`src/rtl/cor_pkg.sv`:
```
// rtl/cor_pkg.sv - shared correlator index field positions and default widths
package cor_pkg;

    // cor_index field layout
    localparam int COR_IDX_W       = 5;
    localparam int COR_IDX_NEW_BIT = 0;
    localparam int COR_IDX_OVW_BIT = 1;
    localparam int COR_IDX_NUM_MSB = 4;
    localparam int COR_IDX_NUM_LSB = 2;

    // Default datapath widths
    localparam int DEF_IN_W   = 16;
    localparam int DEF_ACC_W  = 20;
    localparam int DEF_ADDR_W = 10;

endpackage

```
`src/rtl/sat_add.sv`:
```
// rtl/sat_add.sv - signed add with saturation to W bits and an overflow flag
//
// Ports:
//   a, b : W-bit two's-complement operands
//   sum  : a + b clamped to [-2^(W-1), 2^(W-1)-1]
//   ovf  : high when the clamp was applied
module sat_add #(
    parameter int W = 20
) (
    input  logic [W-1:0] a,
    input  logic [W-1:0] b,
    output logic [W-1:0] sum,
    output logic         ovf
);

    logic [W:0] full;

    assign full = {a[W-1], a} + {b[W-1], b};

    // The W+1 bit result overflowed W bits exactly when its top two bits differ;
    // the top bit then gives the true sign and thus which rail to clamp to.
    always_comb begin
        sum = full[W-1:0];
        ovf = 1'b0;
        if (full[W] != full[W-1]) begin
            ovf = 1'b1;
            sum = full[W] ? {1'b1, {(W-1){1'b0}}} : {1'b0, {(W-1){1'b1}}};
        end
    end

endmodule

```
`src/rtl/coherent_sum_writer.sv`:
```
// rtl/coherent_sum_writer.sv - pipelined coherent-sum accumulate into buffer RAM
//
// Ports:
//   clk, rst_b              clock, asynchronous active-low reset
//   coherent_sum_valid      one-cycle strobe with cor_index / i / q sums
//   cor_index               {correlator[2:0], overwrite_protect, new_sum}
//   i/q_coherent_sum        signed IN_W dump values
//   buffer_base             channel base address in the coherent buffer
//   flush                   drops every in-flight entry and a same-cycle strobe
//   clear_status            clears both sticky bits (wins over a same-cycle set)
//   ram_rd_*                read port; data returns the cycle after ram_rd_en
//   ram_wr_*                write port, {I,Q} packed
//   write_done              pulse coincident with ram_wr_en
//   overwrite_sticky        a write carried the overwrite-protect flag
//   saturate_sticky         an accumulate saturated on I or Q
//   busy                    any pipeline stage holds a live entry
//
// Pipeline: strobe N -> S1 (read) N+1 -> S2 (add) N+2 -> S3 (write) N+3.
module coherent_sum_writer
    import cor_pkg::*;
#(
    parameter int IN_W   = DEF_IN_W,
    parameter int ACC_W  = DEF_ACC_W,
    parameter int ADDR_W = DEF_ADDR_W
) (
    input  logic                 clk,
    input  logic                 rst_b,
    input  logic                 coherent_sum_valid,
    input  logic [COR_IDX_W-1:0] cor_index,
    input  logic [IN_W-1:0]      i_coherent_sum,
    input  logic [IN_W-1:0]      q_coherent_sum,
    input  logic [ADDR_W-1:0]    buffer_base,
    input  logic                 flush,
    input  logic                 clear_status,
    output logic                 ram_rd_en,
    output logic [ADDR_W-1:0]    ram_rd_addr,
    input  logic [2*ACC_W-1:0]   ram_rd_data,
    output logic                 ram_wr_en,
    output logic [ADDR_W-1:0]    ram_wr_addr,
    output logic [2*ACC_W-1:0]   ram_wr_data,
    output logic                 write_done,
    output logic                 overwrite_sticky,
    output logic                 saturate_sticky,
    output logic                 busy
);

    logic [ADDR_W-1:0] addr_in;
    logic [ACC_W-1:0]  i_ext;
    logic [ACC_W-1:0]  q_ext;
    logic              accept;

    // S1
    logic              v1;
    logic [ADDR_W-1:0] addr1;
    logic              new1;
    logic              ovw1;
    logic [ACC_W-1:0]  i1;
    logic [ACC_W-1:0]  q1;

    // S2
    logic              v2;
    logic [ADDR_W-1:0] addr2;
    logic              new2;
    logic              ovw2;
    logic [ACC_W-1:0]  i2;
    logic [ACC_W-1:0]  q2;

    // Last completed write, kept one extra cycle for forwarding
    logic              v4;
    logic [ADDR_W-1:0] addr4;
    logic [2*ACC_W-1:0] data4;

    logic [2*ACC_W-1:0] stored;
    logic [ACC_W-1:0]  sum_i;
    logic [ACC_W-1:0]  sum_q;
    logic              ovf_i;
    logic              ovf_q;
    logic [ACC_W-1:0]  next_i;
    logic [ACC_W-1:0]  next_q;
    logic              sat_hit;
    logic              load_s3;

    assign addr_in = buffer_base + ADDR_W'(cor_index[COR_IDX_NUM_MSB:COR_IDX_NUM_LSB]);
    assign i_ext   = ACC_W'($signed(i_coherent_sum));
    assign q_ext   = ACC_W'($signed(q_coherent_sum));
    assign accept  = coherent_sum_valid & ~flush;

    // Two hazards reach S2 with stale RAM data: the entry one ahead is being
    // written right now (S3), and the entry two ahead was written in the same
    // cycle S2's read was issued, which the RAM returns as old data. The
    // younger write (S3) has priority.
    always_comb begin
        stored = ram_rd_data;
        if (v4 && (addr4 == addr2)) begin
            stored = data4;
        end
        if (ram_wr_en && (ram_wr_addr == addr2)) begin
            stored = ram_wr_data;
        end
    end

    sat_add #(.W(ACC_W)) u_sat_i (
        .a   (stored[2*ACC_W-1:ACC_W]),
        .b   (i2),
        .sum (sum_i),
        .ovf (ovf_i)
    );

    sat_add #(.W(ACC_W)) u_sat_q (
        .a   (stored[ACC_W-1:0]),
        .b   (q2),
        .sum (sum_q),
        .ovf (ovf_q)
    );

    assign next_i  = new2 ? i2 : sum_i;
    assign next_q  = new2 ? q2 : sum_q;
    assign load_s3 = v2 & ~flush;
    assign sat_hit = load_s3 & ~new2 & (ovf_i | ovf_q);
    assign busy    = v1 | v2 | ram_wr_en;

    always_ff @(posedge clk or negedge rst_b) begin
        if (!rst_b) begin
            v1               <= 1'b0;
            addr1            <= '0;
            new1             <= 1'b0;
            ovw1             <= 1'b0;
            i1               <= '0;
            q1               <= '0;
            v2               <= 1'b0;
            addr2            <= '0;
            new2             <= 1'b0;
            ovw2             <= 1'b0;
            i2               <= '0;
            q2               <= '0;
            v4               <= 1'b0;
            addr4            <= '0;
            data4            <= '0;
            ram_rd_en        <= 1'b0;
            ram_rd_addr      <= '0;
            ram_wr_en        <= 1'b0;
            ram_wr_addr      <= '0;
            ram_wr_data      <= '0;
            write_done       <= 1'b0;
            overwrite_sticky <= 1'b0;
            saturate_sticky  <= 1'b0;
        end else begin
            // S1 capture and read issue
            v1        <= accept;
            ram_rd_en <= accept & ~cor_index[COR_IDX_NEW_BIT];
            if (accept) begin
                addr1 <= addr_in;
                new1  <= cor_index[COR_IDX_NEW_BIT];
                ovw1  <= cor_index[COR_IDX_OVW_BIT];
                i1    <= i_ext;
                q1    <= q_ext;
                if (!cor_index[COR_IDX_NEW_BIT]) begin
                    ram_rd_addr <= addr_in;
                end
            end

            // S1 -> S2
            v2 <= v1 & ~flush;
            if (v1) begin
                addr2 <= addr1;
                new2  <= new1;
                ovw2  <= ovw1;
                i2    <= i1;
                q2    <= q1;
            end

            // S2 -> S3 (write)
            ram_wr_en  <= load_s3;
            write_done <= load_s3;
            if (load_s3) begin
                ram_wr_addr <= addr2;
                ram_wr_data <= {next_i, next_q};
            end

            v4    <= ram_wr_en;
            addr4 <= ram_wr_addr;
            data4 <= ram_wr_data;

            // Stickies rise together with the write that caused them
            if (clear_status) begin
                overwrite_sticky <= 1'b0;
                saturate_sticky  <= 1'b0;
            end else begin
                overwrite_sticky <= overwrite_sticky | (load_s3 & ovw2);
                saturate_sticky  <= saturate_sticky | sat_hit;
            end
        end
    end

endmodule
```
`config.mk`:
```
export PLATFORM = ihp-sg13g2
export DESIGN_NAME = coherent_sum_writer
export DESIGN_NICKNAME = d
export VERILOG_FILES = /design/src/rtl/cor_pkg.sv /design/src/rtl/sat_add.sv /design/src/rtl/coherent_sum_writer.sv
export SDC_FILE = /design/constraint.sdc
export NUM_CORES = 1
export LEC_CHECK = 0
export ABC_AREA = 1
export BUFFER_PORTS_ARGS = -buffer_cell sg13g2_buf_2
export CORE_ASPECT_RATIO = 1.25
export CORE_MARGIN = 17
export CORE_UTILIZATION = 35
export DETAILED_ROUTE_END_ITERATION = 7
export PLACE_DENSITY = 0.6
export SLEW_MARGIN = 15
export SYNTH_ARGS = -nofsm -noshare
export SYNTH_HDL_FRONTEND = slang
export SYNTH_SLANG_ARGS = --single-unit
```
`constraint.sdc`:
```
create_clock -name clk -period 7.58 [get_ports clk]
set_input_delay 0 -clock clk [delete_from_list [all_inputs] [get_ports clk]]
set_output_delay 0 -clock clk [all_outputs]
set_load 0.1 [all_outputs]
```
* Yosys cells after proc, flatten, opt, wreduce, memory -nomap -nowiden
Index checks and enable logic that the tools add are counted.
Widths: inputs -> output; s select.
** Storage, ports and cells
- Word-level logic and storage cells :: 59
- Input bits :: 92
- Bits in registers :: 205
** Cells by class
- Bitwise logic cells :: 15
- Muxes and demuxes :: 12
- Add/subtract/negate cells :: 3
- Eq/ne operators :: 4
- Reduce and logical (&&, ||, !) cells :: 3
** Operators with widths (number)
- $mux 20 :: 6
- $mux 40 :: 2
- $add 20x16->21 :: 2
- $eq 10x10->1 :: 2
- $add 10x3->10 :: 1
- $and 1x1->1 :: 7
- $or 1x1->1 :: 5
- $mux 1 :: 4
- $not 1->1 :: 3
- $logic_and 1x1->1 :: 2
- $ne 1x1->1 :: 2
- $reduce_and 2->1 :: 1

* Logic depth before layout (Yosys ltp)
Gate-level depths: netlist of the first run.
- Depth in word-level cells :: 11
- Gate-level depth with buffers :: 37
- Gate-level depth less buffers :: 36

* Hierarchy
From an unflattened synthesis of the first run, not the netlist that was laid out.
** Unflattened totals
- Cells, all modules :: 1224
- Area, all modules :: 19024.8 um^2
** Modules (own cells, without submodules)
- coherent_sum_writer :: times used 1, area an instance 15755.3 um^2, cells an instance 842
- sat_add :: times used 2, area an instance 1634.8 um^2, cells an instance 191

* Least setup slack after synthesis of the first run
OpenSTA, ideal clock, no wires.
- Path type :: reg-to-reg
- Start point :: reg ram_wr_addr[5]
- End point :: reg saturate_sticky
- Data arrival time :: 2.851 ns
- Period minus slack after synthesis :: 2.968 ns
- Setup slack :: 4.612 ns
- Buffers on the path :: 2
- Library setup time :: 0.117 ns
- Cell stages (with the launch flop) :: 35
- Cell sequence :: dfrbpq_1 xnor2_1 nand3_1 nor2_1 nand3_1 buf_4 inv_2 nand2_1 nand2_2 nor2b_2 o21ai_1 nand2_2 nand3_1 nand3_1 nand3_1 nand3_1 nand2_2 nand2_2 nand2_2 nand3_1 nand2_2 nand3_1 nand2_2 nand3_1 nand2_2 nand3_1 nand2_2 nand3_1 nand3_1 buf_8 nand2_2 nor2_2 nor2b_1 nor2b_2 nor2b_1
** Between the ends
- Cells in the longest elaborated chain, start to end :: 10
- Elaborated cells between the ends (all ways) :: 13
** RTL lines
- start, declared :: RTL line coherent_sum_writer.sv:39 : output logic [ADDR_W-1:0] ram_wr_addr,
- start signal, assigned :: RTL line coherent_sum_writer.sv:176 : ram_wr_addr <= addr2;
- $eq 10x10->1 * :: RTL line coherent_sum_writer.sv:97 : if (ram_wr_en && (ram_wr_addr == addr2)) begin
- $logic_and 1x1->1 * :: RTL line coherent_sum_writer.sv:97
- $mux 40 * :: RTL line coherent_sum_writer.sv:97
- $add 20x16->21 :: RTL line sat_add.sv:18 : assign full = {a[W-1], a} + {b[W-1], b};
- $ne 1x1->1 :: RTL line sat_add.sv:25 : if (full[W] != full[W-1]) begin
- $mux 1 :: RTL line sat_add.sv:25
- $or 1x1->1 * :: RTL line coherent_sum_writer.sv:119 : assign sat_hit = load_s3 & ~new2 & (ovf_i | ovf_q);
- $and 1x1->1 * :: RTL line coherent_sum_writer.sv:119
- $or 1x1->1 * :: RTL line coherent_sum_writer.sv:190 : saturate_sticky <= saturate_sticky | sat_hit;
- $mux 1 * :: RTL line coherent_sum_writer.sv:185 : if (clear_status) begin
- end signal, assigned :: RTL line coherent_sum_writer.sv:190
- end, declared :: RTL line coherent_sum_writer.sv:43 : output logic saturate_sticky,
Every way passes the cells marked *; elsewhere a longest branch is shown, timed or not.
A chain may end at the register's enable or synchronous reset.

* Worst setup path after layout of the first run
- Start point :: reg addr2[3]
- End point :: reg ram_wr_data[30]
** Between the ends
- Cells in the longest elaborated chain, start to end :: 8
- Elaborated cells between the ends (all ways) :: 11
** RTL lines
- start, declared :: RTL line coherent_sum_writer.sv:62 : logic [ADDR_W-1:0] addr2;
- start signal, assigned :: RTL line coherent_sum_writer.sv:165 : addr2 <= addr1;
- $eq 10x10->1 :: RTL line coherent_sum_writer.sv:94 : if (v4 && (addr4 == addr2)) begin
- $logic_and 1x1->1 :: RTL line coherent_sum_writer.sv:94
- $mux 40 :: RTL line coherent_sum_writer.sv:94
- $mux 40 * :: RTL line coherent_sum_writer.sv:97
- $add 20x16->21 * :: RTL line sat_add.sv:18
- $mux 20 / $ne 1x1->1 (equally long branches) :: RTL line sat_add.sv:27, sat_add.sv:25
- $mux 20 * :: RTL line sat_add.sv:25
- $mux 20 * :: RTL line coherent_sum_writer.sv:116 : assign next_i = new2 ? i2 : sum_i;
- end signal, assigned :: RTL line coherent_sum_writer.sv:177 : ram_wr_data <= {next_i, next_q};
- end, declared :: RTL line coherent_sum_writer.sv:40 : output logic [2*ACC_W-1:0] ram_wr_data,
Marks and branches as above.

==> metrics.md, run 1 <==
| Metric | Value |
|---|---|
| Diode count | `0` |
| Vias in the first global route | `9522` |
| Final worst path period need | `3.87 ns` |
| Min-delay worst type | `input port to flop` |
| Worst Tran Pin Value | `0.301 ns` |
| Cells after Synth | `1264` |
| Post-synth top cells | `301 x nand2_1, 205 x dfrbpq_1, 127 x inv_1` |
| Worst-case reg-to-reg path depth | `35` |
| Clk network pwr share | `25.1%` |
| Part of the Yosys area used for sequential elements | `51.0%` |
| Post-CTS Repair Setup Buffers | `0` |
| First-pass GRT wire length | `65000 um` |
| CTS Buffer Depth | `3` |
| Sequential share of power | `51.6%` |
| Critical Setup Path Class | `flop to flop` |
| Share of layout cells above drive strength 1 | `17.7%` |
| Die height | `299 um` |
| Post-Route Setup TNS | `0 ns` |
| CP max FO | `8` |
| RSZ-0062 raised after global routing | `false` |
| Flop-to-flop setup slack | `3.71 ns` |
| Synth-to-layout area growth | `18.5%` |
| CORE AREA | `55200 um2` |
| Syn Area/Cell | `15.6 um2` |
| Reg area | `10000 um2` |
| CTS tree | `done` |
| Starting density of the core | `35.7%` |
| Worst Setup End Kind | `flop` |
| Nets | `1637` |
| Setup violators final | `0` |
| Final HPWL DP | `34200 um` |
| Multi-input logic area | `8230 um2` |
| Port Buffers | `157` |
| GRT Util Overall | `7.53%` |
| Syn nets | `1356` |
| Post-route ant nets | `0` |
| CP required | `7.75 ns` |
| DRT Wirelength | `42100 um` |
| Fmax achieved | `259 MHz` |
| Critical R2R Launch | `addr2[3]` |
| Metal4 wire length | `695 um` |
| Critical path data arrival time | `4.04 ns` |
| Max-capacitance violation count | `0` |
| Iteration count of the initial detailed-routing pass | `4` |
| Distinct cells, synth | `32` |
| CP max stage delay | `0.29 ns` |
| CTS Root Cell | `buf_8` |
| H-tree Lvls | `2` |
| Pins Over Slew Limit | `0` |
| Worst clock skew | `0.0108 ns` |
| Fin crit share | `51.0%` |
| Pwr Total | `3.62 mW` |
| Die width | `246 um` |
| Drt via density | `5.77` |
| Initial antenna violation count | `0` |
| Worst Hold Path EP | `addr1[1]` |
| Gr ovfl total | `0` |
| Pwr/cell area | `155 nW/um2` |
| VDD IR-drop max | `3.92 mV` |
| Finished Layout Cells | `1546` |
| Tapcells inserted | `0` |
| Synth top area share | `51.0%` |
| 1st-iter DRT viols | `376` |
| Min-delay src | `buffer_base[1]` |
| Main flop type after synthesis | `dfrbpq_1` |
| Switching part of the total | `27.9%` |
| Logic pwr share | `23.3%` |
| Yosys Warn Count | `1` |
| Post-DR wirelength/cell | `27.2 um` |
| # fillers | `3401` |
| Largest cells by area after synthesis | `dfrbpq_1 51%, nand2_1 11%, o21ai_1 4.6%` |
| RePlAce Congestion | `0.539` |
| Max-fanout violation count | `0` |
| Internal power | `2.61 mW` |
| Slowest cell on crit path | `dfrbpq_1` |
| CP most frequent cell | `nand3_1` |
| Syn Std Cell Area | `19700 um2` |
| Row count | `69` |
| CTS sink count | `205` |
| Largest net degree at the start of global routing | `9` |
| Clock slew at reported path FFs | `0.03 ns` |
| CP Launch Type | `flop` |
| WL Metal3 | `18900 um` |
| Fin. Hold Viols | `0` |
| # DRC | `0` |
| Metal2 wire length | `22400 um` |
| Area leader, netlist | `dfrbpq_1` |
| Worst reg2reg path endpoint | `ram_wr_data[30]` |
| Relative slew margins | `88.0%` |
| Status | `completed` |
| Psw | `1.01 mW` |
| Die area | `73700 um2` |
| CTS Buf Count | `31` |
| Count leader, synth | `nand2_1` |
| #FFs+latches synth | `205` |
| LEAKAGE | `2130 nW` |
| I/O pin total | `158` |
| Min-Delay Path Depth | `5` |
| Vias | `8921` |
| Placed Instances | `1468` |
| Insertion delay to the later sink of the worst-skew pair | `0.31 ns` |
-- logic make-up after synthesis --
kind of cell	after synthesis	share of synthesized area [%]
AO/OA/AOI/OAI	228	11.1
flip-flops	205	51.0
AND/OR/NAND/NOR	535	22.2
multiplexers	51	4.71
XOR/XNOR	51	3.76
buffers and inverters	194	7.31
-- layout make-up --
type	count	area share, %
flip-flops and latches	205	43.0
multi-input cells	865	35.2
repair buffers	304	12.4
clock buffers	34	6.05
inverters	138	3.33
-- placed cells by master (no fill, tap or decap) --
master           n
and3_1           2
nor2b_2          2
a21oi_1         81
inv_1          127
nor2b_1          8
xnor2_1         33
a22oi_1         33
nand3_1         59
nand2b_1        25
buf_2          157
buf_16          28
a21oi_2          3
a21o_1          12
nand4_1          3
nand2b_2         2
inv_2            9
and2_1          16
nor2_1          48
nor3_1           5
xor2_1          18
o21ai_1         99
inv_4            2
mux2_2           2
buf_1          103
dlygate4sd3_1   44
nand2_1        301
buf_8            6
nand2_2         56
dfrbpq_1       205
nor2_2           6
mux2_1          49
nand3b_1         2
-- sequential cells by signal, summed over array words and instances, names as in the netlist, 10 cells and up --
signal,count
data4,40
addr4,10
i2,16
q2,16
ram_wr_data,40
addr1,10
ram_rd_addr,10
q1,16
addr2,10
i1,16
ram_wr_addr,10
-- repair_timing --
item | CTS | global route
endpoints found under the hold margin | 52 | 0
hold buffers | 44 | 0
gates resized for setup | 0 | 0
-- power groups by stage --
stage | clock network (mW) | registers, mW | logic [mW]
CTS | 0.917 | 1.87 | 0.852
detailed placement | 0 | 1.88 | 0.835
finish | 0.909 | 1.87 | 0.845
global placement | 0 | 1.88 | 0.833
global route | 0.958 | 1.89 | 0.914
floorplan | 0 | 2.15 | 0.360
-- stage by stage --
step                hold WS [ns]  utilization [%]  cell area [um2]  setup slack (ns)
finish                    0.0381             42.3            23400              3.71
global route              0.0282             42.3            23400              3.21
CTS                       0.0106             42.3            23400              3.69
detailed placement         0.128             38.4            21200              3.70
global placement           0.127             38.4            21200              3.81
floorplan                 0.0559                -            19700              4.61
-- how the worst max path moves through the flow --
stage                    from              end  depth (start not counted)  slack [ns]
6_report             addr2[3]  ram_wr_data[30]                         35        3.71
3_3_place_gp         addr2[3]  ram_wr_data[30]                         35        3.81
2_1_floorplan  ram_wr_addr[5]  saturate_sticky                         34        4.61
3_5_place_dp         addr2[3]  ram_wr_data[30]                         35        3.70
5_1_grt              addr2[3]  ram_wr_data[29]                         35        3.21
4_1_cts              addr2[3]  ram_wr_data[24]                         35        3.69
-- critical path, delay by kind of cell, from the launching register on --
family                 cells  cell delay [ns]
AO/OA/AOI/OAI              2             0.15
buffers and inverters      6             1.17
flip-flops                 1             0.29
AND/OR/NAND/NOR           27             2.14
-- routing by layer --
layer	part of all wire [%]	GRT usage (%)	vias up
Metal5	0	0	-
Metal4	1.7	0	0
Metal3	45	12.2	126
Metal2	53	18.6	3988
Metal1	-	-	4807
No activity file was read; power rests on OpenSTA's default activity.
==> run 2: changes to the inputs <==
Settings changed: ABC_AREA 1 to 0, PLACE_DENSITY 0.6 to 0.61.
Clock period 7.58 ns to 3.2 ns, I/O delays scaled along.
==> run 2 against run 1 <==
Area after synthesis increased by 3.8%. Combinational power increased to 2.6 times the previous value. Via count increased by 11%. First-iteration DRC count increased by 87%. Cell count decreased by 1.2%. Critical endpoint is now ram_wr_data[20]. Largest power group unchanged.
==> metrics.md, run 2 <==
| Metric | Value |
|---|---|
| Initial antenna violation count | `0 (unchanged)` |
| Starting density of the core | `35.3% (-0.40 points)` |
| Die width | `250 um (+1.6%)` |
| Multi-input logic area | `9300 um2 (+13%)` |
| Vias | `9916 (+11%)` |
| Slowest cell on crit path | `dfrbpq_1` |
| Critical Setup Path Class | `flop to flop` |
| GR peak layer | `Metal2` |
| Fin. Hold Viols | `0 (unchanged)` |
| Count leader, synth | `dfrbpq_1` |
| Iteration count of the initial detailed-routing pass | `5 (+1)` |
| Multiplexer share of the synthesized area | `8.25% (+3.5 points)` |
| Distinct cells, synth | `35 (+9.4%)` |
| Final worst path period need | `3.02 ns (-0.850 ns)` |
| Grt Metal3 use | `12.4% (+0.19 points)` |
| CP max FO | `8 (unchanged)` |
| Fmax achieved | `331 MHz (+28%)` |
| Cells after Synth | `1217 (-3.7%)` |
| Worst Setup End Kind | `flop` |
| CP max stage delay | `0.22 ns (-0.07 ns)` |
| Post-synth top cells | `205 x dfrbpq_1, 152 x o21ai_1, 114 x nand2_1` |
| Global Route Metal2 Usage | `19.3% (+0.73 points)` |
| I/O pin total | `158 (unchanged)` |
| Critical path data arrival time | `3.19 ns (-0.85 ns)` |
| 1st-iter DRT viols | `702 (+87%)` |
| Port Buffers | `157 (unchanged)` |
| Synth-to-layout area growth | `19.7%` |
| Fin worst setup slack | `0.183 ns (-3.53 ns)` |
| Synth top area share | `49.1% (-1.9 points)` |
| Syn nets | `1309 (-3.5%)` |
| Nets | `1618 (-1.2%)` |
| Final HPWL DP | `36800 um (+7.6%)` |
| Max-fanout violation count | `0 (unchanged)` |
| LEAKAGE | `2240 nW (+5.2%)` |
| Placed Instances | `1415 (-3.6%)` |
| Most frequent cells in the layout | `205 x dfrbpq_1, 171 x buf_2, 152 x o21ai_1` |
| Max-capacitance violation count | `0 (unchanged)` |
| Drt via density | `6.49 (+13%)` |
| Clock slew at reported path FFs | `0.03 ns (about the same)` |
| Pins Over Slew Limit | `0 (unchanged)` |
| Largest cells by area after synthesis | `dfrbpq_1 49%, mux2_1 8.2%, o21ai_1 6.7%` |
| Row count | `71 (+2.9%)` |
| First-pass GRT wire length | `69800 um (+7.4%)` |
| CTS Root Cell | `buf_8` |
| Fin area | `24500 um2 (+4.9%)` |
| Metal2 wire length | `24500 um (+9.1%)` |
| Largest regs | `data4 (40), ram_wr_data (40)` |
| Post-Place Cell Area | `22000 um2 (+3.8%)` |
| Relative slew margins | `83.5% (-4.5 points)` |
| Setup violators final | `0 (unchanged)` |
| Metal4 GRT Util | `0.106% (+0.11 points)` |
| Syn Std Cell Area | `20500 um2 (+3.8%)` |
| Tapcells inserted | `0 (unchanged)` |
| Main combinational cell family by area after synthesis | `simple AND/OR/NAND/NOR gates` |
| Die area | `76200 um2 (+3.3%)` |
| Metal4 wire length | `1770 um (+160%)` |
| Reg area | `10000 um2 (unchanged)` |
| Post-Place Setup Slack | `0.0519 ns (-3.64 ns)` |
| Critical path startpoint | `addr2[7]` |
| CP most frequent cell | `buf_2` |
| Internal power | `6.32 mW (+140%)` |
| Largest net degree at the start of global routing | `9 (unchanged)` |
| Pwr/cell area | `362 nW/um2 (+130%)` |
| #FFs+latches synth | `205 (unchanged)` |
| WL Metal3 | `20400 um (+7.8%)` |
| CP Launch Type | `flop` |
| Logic pwr share | `24.6% (+1.3 points)` |
| Compound-Gate Fraction of Synth Area | `15.0% (+3.9 points)` |
| Fin crit share | `94.3% (+43 points)` |
| RePlAce Congestion | `0.522 (-3.2%)` |
| Capture point of the critical path | `ram_wr_data[20]` |
| # fillers | `3554 (+4.5%)` |
| Area leader, netlist | `dfrbpq_1` |
| Min-delay worst type | `input port to flop` |
| GRT Util Overall | `7.81% (+0.27 points)` |
| XOR/XNOR Fraction of Synth Area | `4.40% (+0.64 points)` |
| CTS sink count | `205 (unchanged)` |
| Simple-Gate Fraction of Synth Area | `17.7% (-4.5 points)` |
| Gr ovfl total | `0 (unchanged)` |
| Vias in the first global route | `9852 (+3.5%)` |
| CORE AREA | `58000 um2 (+5.0%)` |
| Post-route ant nets | `0 (unchanged)` |
| Die height | `304 um (+1.7%)` |
| Syn Area/Cell | `16.8 um2 (+7.8%)` |
| Post-DR wirelength/cell | `30.6 um (+12%)` |
| Commonest non-fill, non-tap cell in the layout | `dfrbpq_1` |
| DRT Wirelength | `46700 um (+11%)` |
| RSZ-0062 raised after global routing | `true` |
| Post-Route Setup TNS | `0 ns (unchanged)` |
| VDD IR-drop max | `4.23 mV (+7.8%)` |
| Worst reg2reg path endpoint | `ram_wr_data[20]` |
| Main flop type after synthesis | `dfrbpq_1` |
| Diode count | `0 (unchanged)` |
| # DRC | `0 (unchanged)` |
| H-tree Lvls | `2 (unchanged)` |
| CP cell instances | `xnor2_1, nand4_1, nor3_2, buf_2, buf_2, a221oi_1, o21ai_1, o21ai_1, nor3_2, nand4_1, a21o_1, o21ai_1, buf_2, buf_1, nand4_1, nor2_2, buf_2, nor3_1, a22oi_1` |
| Psw | `2.55 mW (+150%)` |
| CP required | `3.37 ns (-4.38 ns)` |
| CTS Buffer Depth | `3 (unchanged)` |
| Flop-to-flop setup slack | `0.18 ns (-3.53 ns)` |
| Finished Layout Cells | `1527 (-1.2%)` |
| Worst clock skew | `0.00630 ns (-0.00454 ns)` |
| CTS tree | `done` |
| Share of layout cells above drive strength 1 | `15.4% (-2.3 points)` |
| Switching part of the total | `28.7% (+0.78 points)` |
| Critical R2R Launch | `addr2[7]` |
| CTS Buf Count | `31 (unchanged)` |
| Part of the Yosys area used for sequential elements | `49.1% (-1.9 points)` |
| Status | `completed` |
| Clk network pwr share | `24.3% (-0.8 points)` |
| Core Util, Final | `42.2% (-0.048 points)` |
| Worst-case reg-to-reg path depth | `19 (-46%)` |
| Worst Tran Pin Value | `0.414 ns (+0.112 ns)` |
| Insertion delay to the later sink of the worst-skew pair | `0.30 ns (about the same)` |
| Yosys Warn Count | `1 (unchanged)` |
| Sequential share of power | `51.1% (-0.5 points)` |
-- run 2: cell types whose count changed after synthesis, moves of 29 or more --
| cell | before | now |
|---|---|---|
| nand2_1 | 301 | 114 |
| inv_1 | 127 | 56 |
| nand2_2 | 56 | 0 |
| o21ai_1 | 99 | 152 |
| a221oi_1 | 0 | 44 |
| mux2_1 | 49 | 93 |
| nor3_1 | 5 | 40 |
| buf_1 | 35 | 64 |
-- run 2: how the worst min path moves through the flow --
| stage | start | end | slack [ns] | depth (start not counted) |
|---|---|---|---|---|
| finish | cor_index[3] | addr1[1] | 0.03 | 4 |
| global route | buffer_base[2] | ram_rd_addr[2] | 0.02 | 4 |
| CTS | buffer_base[2] | ram_rd_addr[2] | 0.001 | 4 |
| detailed placement | flush | v2 | 0.14 | 2 |
| global placement | flush | v2 | 0.14 | 2 |
| floorplan | flush | v2 | 0.05 | 1 |
-- run 2: repair_timing --
item / CTS / global route
resized for setup: 0 / 13
setup endpoints to repair: 0 / 41
endpoints found under the hold margin: 56 / 0
setup buffers: 0 / 32
hold buffers: 46 / 0
-- run 2: kinds of logic (layout without fill, tap and decap cells) --
kind of cell,count (synthesis),count (layout)
AO/OA/AOI/OAI,299,299
XOR/XNOR,62,62
buffers and inverters,147,457
flip-flops,205,205
multiplexers,93,93
AND/OR/NAND/NOR,411,411
-- run 2: metal layers --
| metal | vias to the layer above | part of all wire, % |
|---|---|---|
| Metal2 | 4582 | 52 |
| Metal3 | 276 | 44 |
| Metal4 | 5 | 3.8 |
| Metal1 | 5053 | - |
| Metal5 | - | 0.13 |
-- run 2: critical path: cells and delay by family (launching register included) --
| kind | cells | cell delay, ns |
|---|---|---|
| AND/OR/NAND/NOR | 7 | 1.08 |
| AO/OA/AOI/OAI | 6 | 0.76 |
| buffers and inverters | 5 | 0.63 |
| flip-flops | 1 | 0.22 |
| XOR/XNOR | 1 | 0.18 |
-- run 2: power groups by stage --
stage | sequential, mW | clock (mW) | combinational, mW
5_1_grt | 4.59 | 2.27 | 2.34
6_report | 4.53 | 2.15 | 2.18
2_1_floorplan | 5.18 | 0 | 0.907
3_5_place_dp | 4.56 | 0 | 2.12
4_1_cts | 4.54 | 2.18 | 2.16
3_3_place_gp | 4.56 | 0 | 2.10
-- run 2: final cells by class --
type | count | area share, %
Sequential cell | 205 | 41.0
Multi-Input combinational cell | 865 | 38.0
Timing Repair Buffer | 367 | 14.0
Clock buffer | 34 | 5.76
Inverter | 56 | 1.24
-- run 2: metrics by stage --
| step | total power, mW | hold slack, ns |
|---|---|---|
| global route | 9.20 | 0.0215 |
| CTS | 8.88 | 0.00131 |
| floorplan | 6.09 | 0.0528 |
| finish | 8.86 | 0.0263 |
| detailed placement | 6.68 | 0.140 |
| global placement | 6.66 | 0.137 |
